Note: the PDK is modified. The flow below ran on ASAP7 with modified .lib files, in which the cells' delays, pin capacitances and power were randomly rescaled. The results are therefore not those of the original ASAP7. The other PDK files (.lef, .gds, wire RC) are unchanged.

`config.mk`:
```
export PLATFORM = asap7
export DESIGN_NAME = lcd_nibble_writer
export DESIGN_NICKNAME = d
export VERILOG_FILES = /design/src/rtl/lcd_nibble_writer.sv
export SDC_FILE = /design/constraint.sdc
export NUM_CORES = 1
export LEC_CHECK = 0
export ABC_AREA = 1
export BUFFER_PORTS_ARGS = -buffer_cell BUFx2_ASAP7_75t_R
export CAP_MARGIN = 10
export CORE_MARGIN = 2.5
export CORE_UTILIZATION = 60
export CORNER = WC
export CTS_CLUSTER_SIZE = 40
export DETAILED_ROUTE_END_ITERATION = 8
export HOLD_SLACK_MARGIN = 6.0
export PLACE_DENSITY_LB_ADDON = 0.12
export SYNTH_ARGS = -nofsm -noshare
export SYNTH_HDL_FRONTEND = slang
export SYNTH_SLANG_ARGS = --single-unit
export WC_NLDM_LIB_FILES = /design/modified/asap7sc7p5t_AO_RVT_SS_nldm_211120.lib /design/modified/asap7sc7p5t_INVBUF_RVT_SS_nldm_220122.lib /design/modified/asap7sc7p5t_OA_RVT_SS_nldm_211120.lib /design/modified/asap7sc7p5t_SIMPLE_RVT_SS_nldm_211120.lib /design/modified/asap7sc7p5t_SEQ_RVT_SS_nldm_220123.lib
```
`constraint.sdc`:
```
# times in ps, capacitances in fF
create_clock -name clk -period 400 [get_ports clk]
set_input_delay 40 -clock clk [delete_from_list [all_inputs] [get_ports clk]]
set_output_delay 40 -clock clk [all_outputs]
set_load 1 [all_outputs]
```
`src/rtl/lcd_nibble_writer.sv`:
```
// lcd_nibble_writer: drives an HD44780-compatible LCD in 4-bit write-only mode.
// Runs the power-up init sequence, then serialises one byte per valid/ready
// handshake as two timed nibble writes followed by a settle wait.
module lcd_nibble_writer #(
    parameter int unsigned POWERUP_CYC    = 750000,
    parameter int unsigned SETUP_CYC      = 2,
    parameter int unsigned E_HIGH_CYC     = 12,
    parameter int unsigned HOLD_CYC       = 2,
    parameter int unsigned CMD_WAIT_CYC   = 2500,
    parameter int unsigned CLEAR_WAIT_CYC = 82000
) (
    input  logic       clk,
    input  logic       rst,
    input  logic       in_valid,
    input  logic [7:0] in_data,
    input  logic       in_rs,
    output logic       in_ready,
    output logic       init_done,
    output logic       busy,
    output logic [3:0] lcd_d,
    output logic       lcd_rs,
    output logic       lcd_rw,
    output logic       lcd_en
);

    localparam int unsigned NIB_CYC = SETUP_CYC + E_HIGH_CYC + HOLD_CYC;
    localparam int unsigned MAX_A   = (POWERUP_CYC > CLEAR_WAIT_CYC) ? POWERUP_CYC : CLEAR_WAIT_CYC;
    localparam int unsigned MAX_B   = (NIB_CYC > CMD_WAIT_CYC) ? NIB_CYC : CMD_WAIT_CYC;
    localparam int unsigned MAX_CYC = (MAX_A > MAX_B) ? MAX_A : MAX_B;
    localparam int unsigned CNT_W   = (MAX_CYC > 1) ? $clog2(MAX_CYC) : 1;

    localparam logic [CNT_W-1:0] PWR_LAST = CNT_W'(POWERUP_CYC - 1);
    localparam logic [CNT_W-1:0] NIB_LAST = CNT_W'(NIB_CYC - 1);
    localparam logic [CNT_W-1:0] CMD_LAST = CNT_W'(CMD_WAIT_CYC - 1);
    localparam logic [CNT_W-1:0] CLR_LAST = CNT_W'(CLEAR_WAIT_CYC - 1);
    // One extra bit so the E-window end can equal NIB_CYC when HOLD_CYC is 0.
    localparam logic [CNT_W:0]   E_ON_C   = (CNT_W+1)'(SETUP_CYC);
    localparam logic [CNT_W:0]   E_OFF_C  = (CNT_W+1)'(SETUP_CYC + E_HIGH_CYC);

    typedef enum logic [2:0] {
        ST_PWR_WAIT,
        ST_INIT_NIB,
        ST_INIT_WAIT,
        ST_INIT_BYTE,
        ST_IDLE,
        ST_XFER,
        ST_WAIT
    } state_t;

    state_t           r_state;
    logic [CNT_W-1:0] r_cnt;
    logic [1:0]       r_init_idx;
    logic [1:0]       r_byte_idx;
    logic [7:0]       r_byte;
    logic             r_byte_rs;
    logic             r_nib_lo;
    logic             r_wait_clr;
    logic             r_ready;
    logic             r_done;
    logic             r_busy;
    logic [3:0]       r_d;
    logic             r_rs;
    logic             r_rw;
    logic             r_en;

    logic [CNT_W:0]   w_cnt_inc;
    logic             w_en_next;
    logic             w_nib_last;
    logic             w_wait_last;
    logic [3:0]       w_init_nib_next;
    logic [7:0]       w_init_byte;
    logic             w_is_clr;

    // Counter helpers, E window for the following cycle and init table lookups.
    always_comb begin
        w_cnt_inc       = {1'b0, r_cnt} + (CNT_W+1)'(1);
        w_en_next       = (w_cnt_inc >= E_ON_C) && (w_cnt_inc < E_OFF_C);
        w_nib_last      = (r_cnt == NIB_LAST);
        w_wait_last     = (r_cnt == (r_wait_clr ? CLR_LAST : CMD_LAST));
        w_init_nib_next = (r_init_idx == 2'd2) ? 4'h2 : 4'h3;
        w_is_clr        = !r_byte_rs && ((r_byte == 8'h01) || (r_byte == 8'h02));
        w_init_byte     = 8'h28;
        case (r_byte_idx)
            2'd0:    w_init_byte = 8'h28;
            2'd1:    w_init_byte = 8'h0C;
            2'd2:    w_init_byte = 8'h06;
            default: w_init_byte = 8'h01;
        endcase
    end

    // Main FSM; every LCD/handshake output is registered and reflects the state of the next cycle.
    always_ff @(posedge clk) begin
        if (rst) begin
            r_state    <= ST_PWR_WAIT;
            r_cnt      <= '0;
            r_init_idx <= '0;
            r_byte_idx <= '0;
            r_byte     <= '0;
            r_byte_rs  <= 1'b0;
            r_nib_lo   <= 1'b0;
            r_wait_clr <= 1'b0;
            r_ready    <= 1'b0;
            r_done     <= 1'b0;
            r_busy     <= 1'b1;
            r_d        <= '0;
            r_rs       <= 1'b0;
            r_rw       <= 1'b0;
            r_en       <= 1'b0;
        end else begin
            r_rw <= 1'b0;
            case (r_state)
                ST_PWR_WAIT: begin
                    if (r_cnt == PWR_LAST) begin
                        r_cnt   <= '0;
                        r_d     <= 4'h3;
                        r_rs    <= 1'b0;
                        r_en    <= 1'b0;
                        r_state <= ST_INIT_NIB;
                    end else begin
                        r_cnt <= w_cnt_inc[CNT_W-1:0];
                    end
                end
                ST_INIT_NIB: begin
                    if (w_nib_last) begin
                        r_cnt   <= '0;
                        r_en    <= 1'b0;
                        r_state <= ST_INIT_WAIT;
                    end else begin
                        r_cnt <= w_cnt_inc[CNT_W-1:0];
                        r_en  <= w_en_next;
                    end
                end
                ST_INIT_WAIT: begin
                    if (r_cnt == CMD_LAST) begin
                        r_cnt <= '0;
                        if (r_init_idx == 2'd3) begin
                            r_state <= ST_INIT_BYTE;
                        end else begin
                            r_init_idx <= r_init_idx + 2'd1;
                            r_d        <= w_init_nib_next;
                            r_state    <= ST_INIT_NIB;
                        end
                    end else begin
                        r_cnt <= w_cnt_inc[CNT_W-1:0];
                    end
                end
                ST_INIT_BYTE: begin
                    r_byte    <= w_init_byte;
                    r_byte_rs <= 1'b0;
                    r_d       <= w_init_byte[7:4];
                    r_rs      <= 1'b0;
                    r_nib_lo  <= 1'b0;
                    r_cnt     <= '0;
                    r_state   <= ST_XFER;
                end
                ST_IDLE: begin
                    r_en <= 1'b0;
                    if (in_valid && r_ready) begin
                        r_byte    <= in_data;
                        r_byte_rs <= in_rs;
                        r_d       <= in_data[7:4];
                        r_rs      <= in_rs;
                        r_nib_lo  <= 1'b0;
                        r_cnt     <= '0;
                        r_ready   <= 1'b0;
                        r_busy    <= 1'b1;
                        r_state   <= ST_XFER;
                    end
                end
                ST_XFER: begin
                    if (w_nib_last) begin
                        r_cnt <= '0;
                        r_en  <= 1'b0;
                        if (!r_nib_lo) begin
                            r_nib_lo <= 1'b1;
                            r_d      <= r_byte[3:0];
                        end else begin
                            r_wait_clr <= w_is_clr;
                            r_state    <= ST_WAIT;
                        end
                    end else begin
                        r_cnt <= w_cnt_inc[CNT_W-1:0];
                        r_en  <= w_en_next;
                    end
                end
                ST_WAIT: begin
                    if (w_wait_last) begin
                        r_cnt <= '0;
                        if (r_done || (r_byte_idx == 2'd3)) begin
                            r_done  <= 1'b1;
                            r_ready <= 1'b1;
                            r_busy  <= 1'b0;
                            r_state <= ST_IDLE;
                        end else begin
                            r_byte_idx <= r_byte_idx + 2'd1;
                            r_state    <= ST_INIT_BYTE;
                        end
                    end else begin
                        r_cnt <= w_cnt_inc[CNT_W-1:0];
                    end
                end
                default: begin
                    r_state <= ST_PWR_WAIT;
                    r_cnt   <= '0;
                end
            endcase
        end
    end

    assign in_ready  = r_ready;
    assign init_done = r_done;
    assign busy      = r_busy;
    assign lcd_d     = r_d;
    assign lcd_rs    = r_rs;
    assign lcd_rw    = r_rw;
    assign lcd_en    = r_en;

endmodule

```
`asap7_excerpts/config.mk`:
```
# From asap7/config.mk (excerpt)
# The design's config.mk overrides what is set with ?=.
export DONT_USE_CELLS          = *x1p*_ASAP7* *xp*_ASAP7*
export DONT_USE_CELLS          += SDF* ICG*
export IO_PLACER_H             ?= M4
export IO_PLACER_V             ?= M5
export PLACE_DENSITY ?= 0.60
export MIN_ROUTING_LAYER       ?= M2
export MIN_CLK_ROUTING_LAYER   ?= M4
export MAX_ROUTING_LAYER       ?= M7
```
`asap7_excerpts/tech.lef`:
```
# From asap7/lef/asap7_tech_1x_201209.lef (excerpt)
LAYER M1
  TYPE ROUTING ;
  DIRECTION VERTICAL ;
  PITCH 0.036 ;
  WIDTH 0.018 ;
END M1
LAYER M2
  TYPE ROUTING ;
  DIRECTION HORIZONTAL ;
  WIDTH 0.018 ;
  PITCH 0.045 0.036 ;
END M2
LAYER M3
  TYPE ROUTING ;
  DIRECTION VERTICAL ;
  PITCH 0.036 ;
  WIDTH 0.018 ;
END M3
LAYER M4
  TYPE ROUTING ;
  DIRECTION HORIZONTAL ;
  PITCH 0.048 ;
  WIDTH 0.024 ;
END M4
LAYER M5
  TYPE ROUTING ;
  DIRECTION VERTICAL ;
  PITCH 0.048 ;
  WIDTH 0.024 ;
END M5
LAYER M6
  TYPE ROUTING ;
  DIRECTION HORIZONTAL ;
  PITCH 0.064 ;
  WIDTH 0.032 ;
END M6
LAYER M7
  TYPE ROUTING ;
  DIRECTION VERTICAL ;
  PITCH 0.064 ;
  WIDTH 0.032 ;
  TYPE ROUTING ;
  DIRECTION VERTICAL ;
END M7
# From asap7/lef/asap7sc7p5t_28_R_1x_220121a.lef (excerpt)
SITE asap7sc7p5t
  CLASS CORE ;
  SIZE 0.054 BY 0.270 ;
END asap7sc7p5t
```
`asap7_excerpts/setRC.tcl`:
```
# From asap7/setRC.tcl (excerpt)
# Resistance in kohm and capacitance in fF, per um of wire. Final timing uses extracted values instead.
set_layer_rc -layer M2 -resistance 4.62311E-02 -capacitance 1.84542E-01
set_layer_rc -layer M3 -resistance 3.63251E-02 -capacitance 1.53955E-01
set_layer_rc -layer M4 -resistance 2.03083E-02 -capacitance 1.89434E-01
set_layer_rc -layer M5 -resistance 1.93005E-02 -capacitance 1.71593E-01
set_layer_rc -layer M6 -resistance 1.18619E-02 -capacitance 1.76146E-01
set_layer_rc -layer M7 -resistance 1.25311E-02 -capacitance 1.47030E-01
set_wire_rc -signal -resistance 3.23151E-02 -capacitance 1.73323E-01
set_wire_rc -clock -resistance 5.13971E-02 -capacitance 1.44549E-01
```
`asap7_excerpts/modified/cells.lib`:
```
/* Modified .lib (not the original ASAP7 values) */
/* An excerpt, not the whole library; the values are the modified ones that the flow read. It holds,
   for a selection of cell families, the type with the most instances after synthesis (run 1). Some
   cells of the worst setup path after layout (run 1) are included. Delay tables are given for some
   arcs of that path, cut to the rows and columns near its slews and loads. Further tables are
   examples, with their first few index points only. Units and nominal conditions, the same in each
   file, are given once. Other cells, attributes and tables are omitted. */
/* /design/modified/asap7sc7p5t_AO_RVT_SS_nldm_211120.lib (modified) */
library (asap7sc7p5t_AO_RVT_SS_nldm_211120) {
  delay_model : table_lookup;
  capacitive_load_unit (1,ff);
  leakage_power_unit : "1pW";
  time_unit : "1ps";
  voltage_unit : "1V";
  nom_voltage : 0.63;
  lu_table_template (delay_template_7x7_x1) {
    variable_1 : input_net_transition;
    variable_2 : total_output_net_capacitance;
  }
  power_lut_template (power_template_7x7_x1) {
    variable_1 : input_transition_time;
    variable_2 : total_output_net_capacitance;
  }
  cell (AOI21x1_ASAP7_75t_R) {
    area : 0.11664;
    leakage_power () {
      value : 2387.58;
    }
    pin (Y) {
      direction : output;
      function : "(!A1 * !B) + (!A2 * !B)";
      timing () {
        related_pin : "A2";
        timing_sense : negative_unate;
        timing_type : combinational;
        cell_rise (delay_template_7x7_x1) {
          index_1 ("10, 20, 40");
          index_2 ("0.36, 0.72");
          values ( \
            "8.62265, 10.0776", \
            "10.1829, 11.6697", \
            "12.376, 14.1621" \
          );
        }
      }
      internal_power () {
        related_pin : "B";
        when : "(!A1 * !A2)";
        rise_power (power_template_7x7_x1) {
          index_1 ("5, 10, 20");
          index_2 ("0.36, 0.72, 1.44");
          values ( \
            "0.148482, 0.150301, 0.152069", \
            "0.145924, 0.146888, 0.14939", \
            "0.14297, 0.14392, 0.145025" \
          );
        }
      }
    }
    pin (A1) {
      direction : input;
      capacitance : 0.82356;
      rise_capacitance : 0.816648;
      fall_capacitance : 0.82356;
    }
    pin (A2) {
      direction : input;
      capacitance : 0.708282;
      rise_capacitance : 0.708282;
      fall_capacitance : 0.706482;
    }
    pin (B) {
      direction : input;
      capacitance : 0.85308;
      rise_capacitance : 0.85308;
      fall_capacitance : 0.851392;
    }
  }
}
/* /design/modified/asap7sc7p5t_INVBUF_RVT_SS_nldm_220122.lib (modified) */
library (asap7sc7p5t_INVBUF_RVT_SS_nldm_211120) {
  lu_table_template (delay_template_7x7_x1) {
    variable_1 : input_net_transition;
    variable_2 : total_output_net_capacitance;
  }
  cell (BUFx2_ASAP7_75t_R) {
    area : 0.0729;
    leakage_power () {
      value : 2470.53;
    }
    pin (Y) {
      direction : output;
      function : "A";
    }
    pin (A) {
      direction : input;
      capacitance : 0.400135;
      rise_capacitance : 0.400135;
      fall_capacitance : 0.400036;
    }
  }
  cell (BUFx3_ASAP7_75t_R) {
    area : 0.08748;
    pin (Y) {
      direction : output;
      function : "A";
      timing () {
        related_pin : "A";
        timing_sense : positive_unate;
        timing_type : combinational;
        cell_rise (delay_template_7x7_x1) {
          index_1 ("20, 40");
          index_2 ("11.52, 23.04");
          values ( \
            "44.6962, 66.7783", \
            "50.6676, 72.7794" \
          );
        }
      }
    }
    pin (A) {
      direction : input;
      capacitance : 0.464289;
      rise_capacitance : 0.464248;
      fall_capacitance : 0.464289;
    }
  }
  cell (INVx1_ASAP7_75t_R) {
    area : 0.04374;
    leakage_power () {
      value : 1499.17;
    }
    pin (Y) {
      direction : output;
      function : "!A";
      timing () {
        related_pin : "A";
        timing_sense : negative_unate;
        timing_type : combinational;
        cell_rise (delay_template_7x7_x1) {
          index_1 ("5, 10");
          index_2 ("0.72, 1.44");
          values ( \
            "7.05458, 10.3825", \
            "8.3109, 11.6618" \
          );
        }
      }
    }
    pin (A) {
      direction : input;
      capacitance : 0.665581;
      rise_capacitance : 0.665581;
      fall_capacitance : 0.664829;
    }
  }
}
/* /design/modified/asap7sc7p5t_OA_RVT_SS_nldm_211120.lib (modified) */
library (asap7sc7p5t_OA_RVT_SS_nldm_211120) {
  lu_table_template (delay_template_7x7_x1) {
    variable_1 : input_net_transition;
    variable_2 : total_output_net_capacitance;
  }
  cell (OA21x2_ASAP7_75t_R) {
    area : 0.10206;
    leakage_power () {
      value : 3244.38;
    }
    pin (Y) {
      direction : output;
      function : "(A1 * B) + (A2 * B)";
    }
    pin (A1) {
      direction : input;
      capacitance : 0.543785;
      rise_capacitance : 0.538831;
      fall_capacitance : 0.543785;
    }
    pin (A2) {
      direction : input;
      capacitance : 0.575499;
      rise_capacitance : 0.575499;
      fall_capacitance : 0.574674;
    }
    pin (B) {
      direction : input;
      capacitance : 0.563504;
      rise_capacitance : 0.563504;
      fall_capacitance : 0.55708;
    }
  }
  cell (OAI21x1_ASAP7_75t_R) {
    area : 0.11664;
    pin (Y) {
      direction : output;
      function : "(!A1 * !A2) + (!B)";
      timing () {
        related_pin : "A2";
        timing_sense : negative_unate;
        timing_type : combinational;
        cell_fall (delay_template_7x7_x1) {
          index_1 ("20, 40");
          index_2 ("1.44, 2.88");
          values ( \
            "12.045, 16.1912", \
            "15.0012, 19.6596" \
          );
        }
      }
    }
    pin (A1) {
      direction : input;
      capacitance : 1.08993;
      rise_capacitance : 1.08993;
      fall_capacitance : 1.07959;
    }
    pin (A2) {
      direction : input;
      capacitance : 0.926829;
      rise_capacitance : 0.926829;
      fall_capacitance : 0.924849;
    }
    pin (B) {
      direction : input;
      capacitance : 1.23761;
      rise_capacitance : 1.23664;
      fall_capacitance : 1.23761;
    }
  }
}
/* /design/modified/asap7sc7p5t_SIMPLE_RVT_SS_nldm_211120.lib (modified) */
library (asap7sc7p5t_SIMPLE_RVT_SS_nldm_211120) {
  lu_table_template (delay_template_7x7_x1) {
    variable_1 : input_net_transition;
    variable_2 : total_output_net_capacitance;
  }
  power_lut_template (power_template_7x7_x1) {
    variable_1 : input_transition_time;
    variable_2 : total_output_net_capacitance;
  }
  cell (AND2x2_ASAP7_75t_R) {
    area : 0.08748;
    leakage_power () {
      value : 3410.27;
    }
    pin (Y) {
      direction : output;
      function : "(A * B)";
      timing () {
        related_pin : "A";
        timing_sense : positive_unate;
        timing_type : combinational;
        cell_fall (delay_template_7x7_x1) {
          index_1 ("5, 10, 20, 40");
          index_2 ("2.88, 5.76, 11.52, 23.04");
          values ( \
            "18.278, 22.529, 30.2481, 45.189", \
            "19.1336, 23.383, 31.1069, 46.0504", \
            "21.0172, 25.2673, 32.9935, 47.9428", \
            "24.934, 29.2007, 36.9198, 51.8803" \
          );
        }
      }
    }
    pin (A) {
      direction : input;
      capacitance : 0.465396;
      rise_capacitance : 0.465396;
      fall_capacitance : 0.45464;
    }
    pin (B) {
      direction : input;
      capacitance : 0.510004;
      rise_capacitance : 0.509484;
      fall_capacitance : 0.510004;
    }
  }
  cell (NAND2x1_ASAP7_75t_R) {
    area : 0.08748;
    leakage_power () {
      value : 1325.87;
    }
    pin (Y) {
      direction : output;
      function : "(!A) + (!B)";
      internal_power () {
        related_pin : "B";
        rise_power (power_template_7x7_x1) {
          index_1 ("5, 10, 20");
          index_2 ("0.72, 1.44, 2.88");
          values ( \
            "0.136254, 0.140516, 0.143616", \
            "0.130658, 0.135994, 0.13969", \
            "0.126313, 0.129191, 0.134579" \
          );
        }
      }
    }
    pin (A) {
      direction : input;
      capacitance : 0.869405;
      rise_capacitance : 0.869405;
      fall_capacitance : 0.838875;
    }
    pin (B) {
      direction : input;
      capacitance : 0.868977;
      rise_capacitance : 0.868891;
      fall_capacitance : 0.868977;
    }
  }
  cell (NAND3x1_ASAP7_75t_R) {
    area : 0.16038;
    pin (Y) {
      direction : output;
      function : "(!A) + (!B) + (!C)";
      timing () {
        related_pin : "A";
        timing_sense : negative_unate;
        timing_type : combinational;
        cell_fall (delay_template_7x7_x1) {
          index_1 ("20, 40, 80, 160");
          index_2 ("0.72, 1.44");
          values ( \
            "8.0952, 10.0883", \
            "10.2009, 12.8977", \
            "12.6419, 16.3893", \
            "15.32, 20.4144" \
          );
        }
      }
    }
    pin (A) {
      direction : input;
      capacitance : 1.13298;
      rise_capacitance : 1.13195;
      fall_capacitance : 1.13298;
    }
    pin (B) {
      direction : input;
      capacitance : 1.10084;
      rise_capacitance : 1.10084;
      fall_capacitance : 1.05962;
    }
    pin (C) {
      direction : input;
      capacitance : 1.05212;
      rise_capacitance : 1.05212;
      fall_capacitance : 1.00283;
    }
  }
  cell (NOR2x1_ASAP7_75t_R) {
    area : 0.08748;
    leakage_power () {
      value : 2448.08;
    }
    pin (Y) {
      direction : output;
      function : "(!A * !B)";
    }
    pin (A) {
      direction : input;
      capacitance : 1.03423;
      rise_capacitance : 1.0044;
      fall_capacitance : 1.03423;
    }
    pin (B) {
      direction : input;
      capacitance : 1.05122;
      rise_capacitance : 1.05122;
      fall_capacitance : 1.04932;
    }
  }
  cell (NOR2x2_ASAP7_75t_R) {
    area : 0.1458;
    pin (Y) {
      direction : output;
      function : "(!A * !B)";
      timing () {
        related_pin : "B";
        timing_sense : negative_unate;
        timing_type : combinational;
        cell_fall (delay_template_7x7_x1) {
          index_1 ("40, 80, 160");
          index_2 ("5.76, 11.52");
          values ( \
            "26.5974, 37.5842", \
            "36.3192, 49.5028", \
            "50.202, 68.4305" \
          );
        }
      }
    }
    pin (A) {
      direction : input;
      capacitance : 1.99114;
      rise_capacitance : 1.93439;
      fall_capacitance : 1.99114;
    }
    pin (B) {
      direction : input;
      capacitance : 2.11994;
      rise_capacitance : 2.11994;
      fall_capacitance : 2.11717;
    }
  }
  cell (OR3x1_ASAP7_75t_R) {
    area : 0.08748;
    leakage_power () {
      value : 2679.88;
    }
    pin (Y) {
      direction : output;
      function : "(A) + (B) + (C)";
      timing () {
        related_pin : "A";
        timing_sense : positive_unate;
        timing_type : combinational;
        cell_rise (delay_template_7x7_x1) {
          index_1 ("5, 10, 20");
          index_2 ("0.72, 1.44, 2.88");
          values ( \
            "10.3954, 13.029, 18.0754", \
            "11.3378, 13.9843, 19.0545", \
            "13.2173, 15.8497, 20.8623" \
          );
        }
      }
    }
    pin (A) {
      direction : input;
      capacitance : 0.58213;
      rise_capacitance : 0.58213;
      fall_capacitance : 0.581345;
    }
    pin (B) {
      direction : input;
      capacitance : 0.541557;
      rise_capacitance : 0.534568;
      fall_capacitance : 0.541557;
    }
    pin (C) {
      direction : input;
      capacitance : 0.542109;
      rise_capacitance : 0.532639;
      fall_capacitance : 0.542109;
    }
  }
  cell (TIELOx1_ASAP7_75t_R) {
    area : 0.04374;
    leakage_power () {
      value : 3.32488;
    }
    pin (L) {
      direction : output;
      function : "0";
    }
  }
  cell (XOR2x2_ASAP7_75t_R) {
    area : 0.16038;
    leakage_power () {
      value : 5562.69;
    }
    pin (Y) {
      direction : output;
      function : "(A * !B) + (!A * B)";
      timing () {
        related_pin : "A";
        timing_sense : positive_unate;
        timing_type : combinational;
        when : "!B";
        cell_rise (delay_template_7x7_x1) {
          index_1 ("5, 10");
          index_2 ("1.44, 2.88");
          values ( \
            "21.0578, 24.95", \
            "21.9863, 25.8702" \
          );
        }
      }
    }
    pin (A) {
      direction : input;
      capacitance : 0.855728;
      rise_capacitance : 0.791342;
      fall_capacitance : 0.855728;
    }
    pin (B) {
      direction : input;
      capacitance : 0.910168;
      rise_capacitance : 0.910168;
      fall_capacitance : 0.902084;
    }
  }
}
/* /design/modified/asap7sc7p5t_SEQ_RVT_SS_nldm_220123.lib (modified) */
library (asap7sc7p5t_SEQ_RVT_SS_nldm_220123) {
  lu_table_template (delay_template_7x7) {
    variable_1 : input_net_transition;
    variable_2 : total_output_net_capacitance;
  }
  power_lut_template (passive_power_template_7x1) {
    variable_1 : input_transition_time;
  }
  cell (DFFHQNx1_ASAP7_75t_R) {
    area : 0.2916;
    leakage_power () {
      value : 3368.62;
    }
    pin (QN) {
      direction : output;
      function : "IQN";
      timing () {
        related_pin : "CLK";
        timing_sense : non_unate;
        timing_type : rising_edge;
        cell_rise (delay_template_7x7) {
          index_1 ("20, 40, 80");
          index_2 ("2.88, 5.76, 11.52");
          values ( \
            "79.4011, 97.1384, 129.053", \
            "85.1113, 102.845, 134.765", \
            "93.8162, 111.552, 143.464" \
          );
        }
      }
    }
    pin (CLK) {
      direction : input;
      capacitance : 0.361777;
      rise_capacitance : 0.361719;
      fall_capacitance : 0.361777;
      internal_power () {
        when : "(!D * !QN)";
        fall_power (passive_power_template_7x1) {
          index_1 ("5, 10, 20");
          values ( \
            "0.266268, 0.265027, 0.26261" \
          );
        }
      }
    }
    pin (D) {
      direction : input;
      capacitance : 0.425028;
      rise_capacitance : 0.425028;
      fall_capacitance : 0.420112;
    }
    ff (IQN,IQNN) {
      clocked_on : "CLK";
      next_state : "!D";
    }
  }
}
```
The following results are with the modified .lib, not the original.
---- Cells and area after synthesis (run 1), for the excerpt's cell types ----
cells by type
  library cell      count  area (µm²)
  NAND2x1           64     5.599
  INVx1             57     2.493
  DFFHQNx1          47     13.705
  AND2x2            35     3.062
  AOI21x1           34     3.966
  NOR2x1            26     2.274
  NAND3x1           24     3.849
  BUFx2             18     1.312
  OA21x2            17     1.735
  OAI21x1           13     1.516
  OR3x1             7      0.612
  XOR2x2            5      0.802
  NOR2x2            2      0.292
  TIELOx1           1      0.044
  other types (20)  106    11.693
  total             456    52.955

---- Slew, load and delay along the final worst setup path (run 1) ----
Extracted parasitics: loads include the wires, and delays are computed at the effective capacitance, not at the whole load.
launch
  kind .................................... reg2reg
  clock arrival at the launching flip-flop .. 71.3 ps
arcs
  library cell  arc        edges         input wire delay (ps)  input slew (ps)  fanout  load (fF)  arc delay (ps)
  DFFHQNx1      CLK to QN  rise to rise  0.0                    57.7             3       4.40       98.1
  NOR2x2        B to Y     rise to fall  0.5                    68.7             8       6.07       34.0
  AND2x2        A to Y     fall to fall  0.6                    39.2             10      10.47      34.4
  NAND3x1       B to Y     fall to rise  2.1                    34.6             1       1.31       18.3
  OAI21x1       A2 to Y    rise to fall  0.2                    21.0             3       2.19       14.3
  AND2x2        A to Y     fall to fall  0.2                    19.1             10      7.32       26.8
  NAND2x1       A to Y     fall to rise  1.2                    24.8             4       2.14       17.9
  BUFx3         A to Y     rise to rise  0.2                    24.3             10      14.21      49.3
  NAND3x1       A to Y     rise to fall  4.9                    70.6             1       0.83       12.6
  AOI21x1       A2 to Y    fall to rise  0.1                    15.3             1       0.64       10.6
end of the path
  arrival ................................. 397.4 ps
  required time ........................... 450.6 ps
  slack ................................... 53.2 ps

The following results are with the modified .lib, not the original.
==> results of run 1 <==
Yosys cell counts (7+ instances only):
cell type / number
BUFx2: 18
AOI21x1: 34
AND4x1: 12
NAND3x1: 24
OAI21x1: 13
NOR2x1: 26
OA21x2: 17
AO21x1: 27
AND3x1: 31
AND2x2: 35
OR3x1: 7
NAND2x1: 64
INVx1: 57
DFFHQNx1: 47
tightest hold or removal path: stages:
cell     delay, ps
BUFx2           21
AND3x1          13
AO21x1          16
NAND2x1          9
AOI21x1          7
how the worst max path moves through the flow:
stage / start / endpoint / slack (ps)
6_report: r_cnt[1]$_SDFFE_PP0P_ / r_cnt[18]$_SDFFE_PP0P_ / 53
5_1_grt: r_state[1]$_SDFFE_PP0P_ / r_cnt[16]$_SDFFE_PP0P_ / 40
4_1_cts: r_state[2]$_SDFFE_PP0P_ / lcd_d[3]$_SDFFE_PP0P_ / 57
3_5_place_dp: r_cnt[0]$_SDFFE_PP0P_ / r_cnt[18]$_SDFFE_PP0P_ / 66
3_3_place_gp: r_cnt[0]$_SDFFE_PP0P_ / r_cnt[17]$_SDFFE_PP0P_ / 64
2_1_floorplan: r_state[2]$_SDFFE_PP0P_ / r_byte_rs$_SDFFE_PP0P_ / 89
metrics by stage:
stage	cells	worst slack [ps]	hold WS [ps]	power [mW]	area, µm²
after floorplan	456	89.11	47.49	0.07660	52.95
after global placement	522	64.39	58.17	0.07885	53.71
after detailed placement	522	66.21	60.01	0.07885	53.71
after CTS	535	57.40	8.957	0.1198	54.63
after global routing	535	40.20	7.004	0.1228	54.63
final	535	53.23	10.32	0.1183	54.63
flip-flops by register name, indices dropped and copies added, names as in the netlist, 2 cells and up:
name	cells
r_byte	8
lcd_d	4
r_init_idx	2
r_state	3
r_cnt	20
r_byte_idx	2
kinds of logic after synthesis:
logic type	after synthesis
AO/OA/AOI/OAI	107
AND/OR/NAND/NOR	207
other	1
buffers and inverters	86
flip-flops	47
XOR/XNOR	8
per-layer routing:
metal | GRT usage | up-vias | routed length [µm]
M2 | 0.1547 | 2048 | 456
M5 | 0.01052 | 0 | 24
M7 | 0 | - | 0
M4 | 0.01146 | 25 | 68
M6 | 0 | 0 | 0
M3 | 0.1132 | 177 | 473
M1 | - | 1516 | -
cell type report:
cell class,instances,area [µm²]
tie,1,0.04374
clock buffer,5,0.3645
timing repair buffer,29,2.172
clock inverter,3,0.1895
sequential,47,13.71
inverter,60,2.756
tap,68,1.983
fill,490,31.13
multi-input combinational,322,33.42
where the power goes:
part	switching, mW	internal [mW]	total, mW
clock network	0.0319	0.00981	0.0418
logic	0.00585	0.00409	0.0108
registers	0.00100	0.0645	0.0657
total	0.0388	0.0784	0.118
==> impl_metrics.yaml, run 1 <==
yosys:
  syn_area_um2: 52.96
  synth_area_per_cell_um2: 0.1161
  async_reset_ff_frac: 0
  yosys_warnings: 1
  synth_fa_ha_area_frac: 0
  synth-seq-cells: 47
  synth-main-ff-cell: "DFFHQNx1"
  synth_compound_area_frac: 0.2249
  syn_inst: 456
  synth_xor_area_frac: 0.02423
  synth_top_cell_by_area: "DFFHQNx1"
  ys_seq_area_frac: 0.2588
  synth_comb_area_leader: "simple AND/OR/NAND/NOR gates"
  synth_cell_types: 34
  synth_top_area_share: 0.2588
  synth.area.top_cells: "DFFHQNx1, NAND2x1, AOI21x1, NAND3x1, AND2x2"
  synth_simple_gate_area_frac: 0.3819
  synth_fp_nets: 468
timing:
  setup-tns-final_ps: 0
  drv_slew: 0
  finalHoldViolCount: 0
  worstMarginPinSlew_ps: 144.7
  fin_crit_sh: 0.8669
  final.min_clock_period_ps: 346.8
  finClkSkew_ps: 8.922
  rsz0062_at_grt: "no"
  slew-limit-headroom: 0.5480
  setup_viol: 0
  max_freq_mhz: 2884
cells_and_area:
  antenna_cells: 0
  final_common_cell: "NAND2x1"
  nets: 478
  syn2layout_area_growth_pct: 3.166
  drive_above_1_share: 0.2377
  final_cell_mix: "NAND2x1, INVx1, DFFHQNx1"
  final_core_util: 0.6370
die:
  die_w_um: 14.39
  coreArea_um2: 85.76
  io-pin-count: 22
  die_area_um2: 207.2
  initial_core_util: 0.6175
  die_y_um: 14.39
  rows: 34
clocking:
  cts.repair.resized: 0
  clock_latency_ps: 71
  path_clk_slew_ps: 58
  postCtsSetupRepairBufs: 0
  root_buffer: "BUFx2"
  cts_tree: "done"
  hold_buffers: 5
  htree_levels: 2
  cts_buffers: 5
  cts.path.max_buffers: 2
  clock_sinks: 47
global_route:
  first_global_vias: 3402
  grt_pass1_wl_um: 1686
  grt_max_degree: 30
  overflow: 0
  globalRouteTotalUtil: 0.06010
power_and_ir_drop:
  max-vdd-ir-drop_mv: 1.095
  p_leak_nw: 1046
  powerDensity_nw_per_um2: 2165
critical_path:
  path_class: "reg -> reg"
  end_kind: "flip-flop"
  cp_max_fo: 10
  cp.depth: 9
  crit_path_cell_trace: "NOR2x2 -> AND2x2 -> NAND3x1 -> OAI21x1 -> AND2x2 -> NAND2x1 -> BUFx3 -> NAND3x1 -> AOI21x1"
  cp-start-kind: "flip-flop"
  crit_buf_inv: 1
  critPathArrivalTime_ps: 397
  path_delay_family: "simple AND/OR/NAND/NOR gates"
  rr_startpoint: "r_cnt[1]$_SDFFE_PP0P_"
  required_ps: 451
  crit_slowest_cell: "DFFHQNx1"
  rr_endpoint: "r_cnt[18]$_SDFFE_PP0P_"
  reg2reg_setup_slack_ps: 53
  worstRegToRegCells: 9
  critPathMaxStageDelay_ps: 98
min_path:
  min-delay-path-class: "in -> reg"
  min_to: "lcd_d[3]$_SDFFE_PP0P_"
  hp-start: "in_data[7]"
  min_path_cells: 5
detailed_routing:
  routedWlPerCell_um: 1.912
  vias_per_cell: 7.039
  dr_total_vias: 3766
  drt_first_iter_violations: 75
  drt-total-wl_um: 1023
  drc: 0
  postRouteAntennaNets: 0
  first_pass_iters: 4
placed_design:
  place_hpwl_um: 809.7
  port_buffers: 20
  gp_congestion: 0.5951
run:
  drv_cap: 0
run_status:
  status: "finished clean"
No activity file was read; power rests on OpenSTA's default activity.
==> inputs of run 2 (changes only) <==
HOLD_SLACK_MARGIN = 15.0   (was 6.0)
The following results are with the modified .lib, not the original.
==> impl_metrics.yaml, run 2 (same netlist as run 1, synthesis figures left out) <==
critical_path:
  crit_path_cell_trace: "INVx2 -> AND3x2 -> INVx5 -> AO21x2 -> INVx5 -> AO21x1 -> OR2x2 -> NAND2x1 -> AOI21x1"
  required_ps: 453
  path_class: "reg -> reg"
  critPathArrivalTime_ps: 400
  crit_slowest_cell: "DFFHQNx1"
  end_kind: "flip-flop"
  critPathMaxStageDelay_ps: 94
  worstRegToRegCells: 9
  cp_max_fo: 20
  crit_top_cell: "INVx5"
  cp-start-kind: "flip-flop"
cells_and_area:
  drive_above_1_share: 0.2442
  syn2layout_area_growth_pct: 3.716
  multi_input_area_um2: 33.42
  top_register: "r_cnt"
  largest_reg_flops: 20
  nets: 482
  fillers: 489
  regArea_um2: 13.71
  final_area_um2: 54.92
  final_common_cell: "NAND2x1"
  final_cell_mix: "NAND2x1, INVx1, DFFHQNx1"
  antenna_cells: 0
global_route:
  first_global_vias: 3423
  grt_max_degree: 30
  globalRouteTotalUtil: 0.06033
  overflow: 0
  grt_pass1_wl_um: 1694
timing:
  setup_ws_ps: 52.26
  setup_viol: 0
  setup-tns-final_ps: 0
  fin_crit_sh: 0.8694
  drv_slew: 0
  slew-limit-headroom: 0.5484
  rsz0062_at_grt: "no"
  worstMarginPinSlew_ps: 144.5
  max_freq_mhz: 2876
  finalHoldViolCount: 0
  finClkSkew_ps: 8.985
  final.min_clock_period_ps: 347.7
power_and_ir_drop:
  powerDensity_nw_per_um2: 2162
  power.total_mw: 0.1187
  max-vdd-ir-drop_mv: 1.096
  p_leak_nw: 1050
clocking:
  cts_buffers: 5
  cts.path.max_buffers: 2
  root_buffer: "BUFx2"
  cts.repair.resized: 0
  cts_tree: "done"
  path_clk_slew_ps: 58
  clock_sinks: 47
  htree_levels: 2
  clock_latency_ps: 72
min_path:
  min-delay-path-class: "in -> reg"
  min_path_cells: 4
placed_design:
  placed_area_um2: 53.71
  gp_congestion: 0.5951
  pre_cts_ws_ps: 66.21
  port_buffers: 20
  place_hpwl_um: 809.7
detailed_routing:
  routedWlPerCell_um: 1.902
  m2_length_um: 450
  vias_per_cell: 7.033
  dr_total_vias: 3791
  m3_length_um: 473
  drt_first_iter_violations: 81
  dr_wl_m4_um: 72
  first_pass_iters: 4
  drt-total-wl_um: 1025
  drc: 0
  postRouteAntennaNets: 0
die:
  die_y_um: 14.39
  initial_core_util: 0.6175
  io-pin-count: 22
  die_w_um: 14.39
  rows: 34
  coreArea_um2: 85.76
  die_area_um2: 207.2
run:
  drv_cap: 0
run_status:
  status: "finished clean"
==> run 2: cell count changes in the layout (fill, tap and decap cells not counted), sizes merged <==
cell | before | now
BUF | 34 | 38
==> run 2: final cells by class <==
type | count | area share
Clock inverter | 3 | 0.003451
Inverter | 60 | 0.05017
Clock buffer | 5 | 0.006637
Tap cell | 68 | 0.03610
Sequential cell | 47 | 0.2495
Tie cell | 1 | 0.0007964
Timing Repair Buffer | 33 | 0.04486
Multi-Input combinational cell | 322 | 0.6084
==> run 2: routing by layer <==
metal  part of all wire  up-vias  GRT usage
M1                    -     1524          -
M2                 0.44     2058     0.1555
M3                 0.46      185     0.1123
M4                0.070       24    0.01146
M5                0.027        0    0.01206
M6                    0        0          0
M7                    0        -          0
==> run 2: final timing paths <==
path / start / endpoint / slack (ps)
hold reg to reg: in_ready$_SDFFE_PP0P_ / in_ready$_SDFFE_PP0P_ / 59
hold / removal: in_rs / lcd_rs$_SDFFE_PP0P_ / 21
setup reg to reg: r_state[2]$_SDFFE_PP0P_ / lcd_d[0]$_SDFFE_PP0P_ / 52
setup / recovery: r_state[2]$_SDFFE_PP0P_ / lcd_d[0]$_SDFFE_PP0P_ / 52
==> run 2: critical path: cells and delay by family (launching register included) <==
kind	cells	cell delay, ps
buffers and inverters	3	70
AO/OA/AOI/OAI	3	78
flip-flops	1	94
AND/OR/NAND/NOR	3	74
==> run 2: stage by stage <==
stage	std cells	utilization	hold WS, ps
2_1_floorplan	456	-	47.49
3_3_place_gp	522	0.6263	58.17
3_5_place_dp	522	0.6263	60.01
4_1_cts	538	0.6396	15.42
5_1_grt	539	0.6404	17.06
6_report	539	0.6404	21.19
==> run 2: power breakdown <==
part	switching [mW]	total, mW	internal, mW
Combinational	0.00599	0.0113	0.00441
Clock	0.0319	0.0418	0.00981
Sequential	0.00100	0.0657	0.0645
==> run 2: repair_timing <==
action | 4_1_cts | 5_1_grt
setup buffers | 0 | 0
endpoints found under the hold margin | 13 | 1
hold buffers | 8 | 1
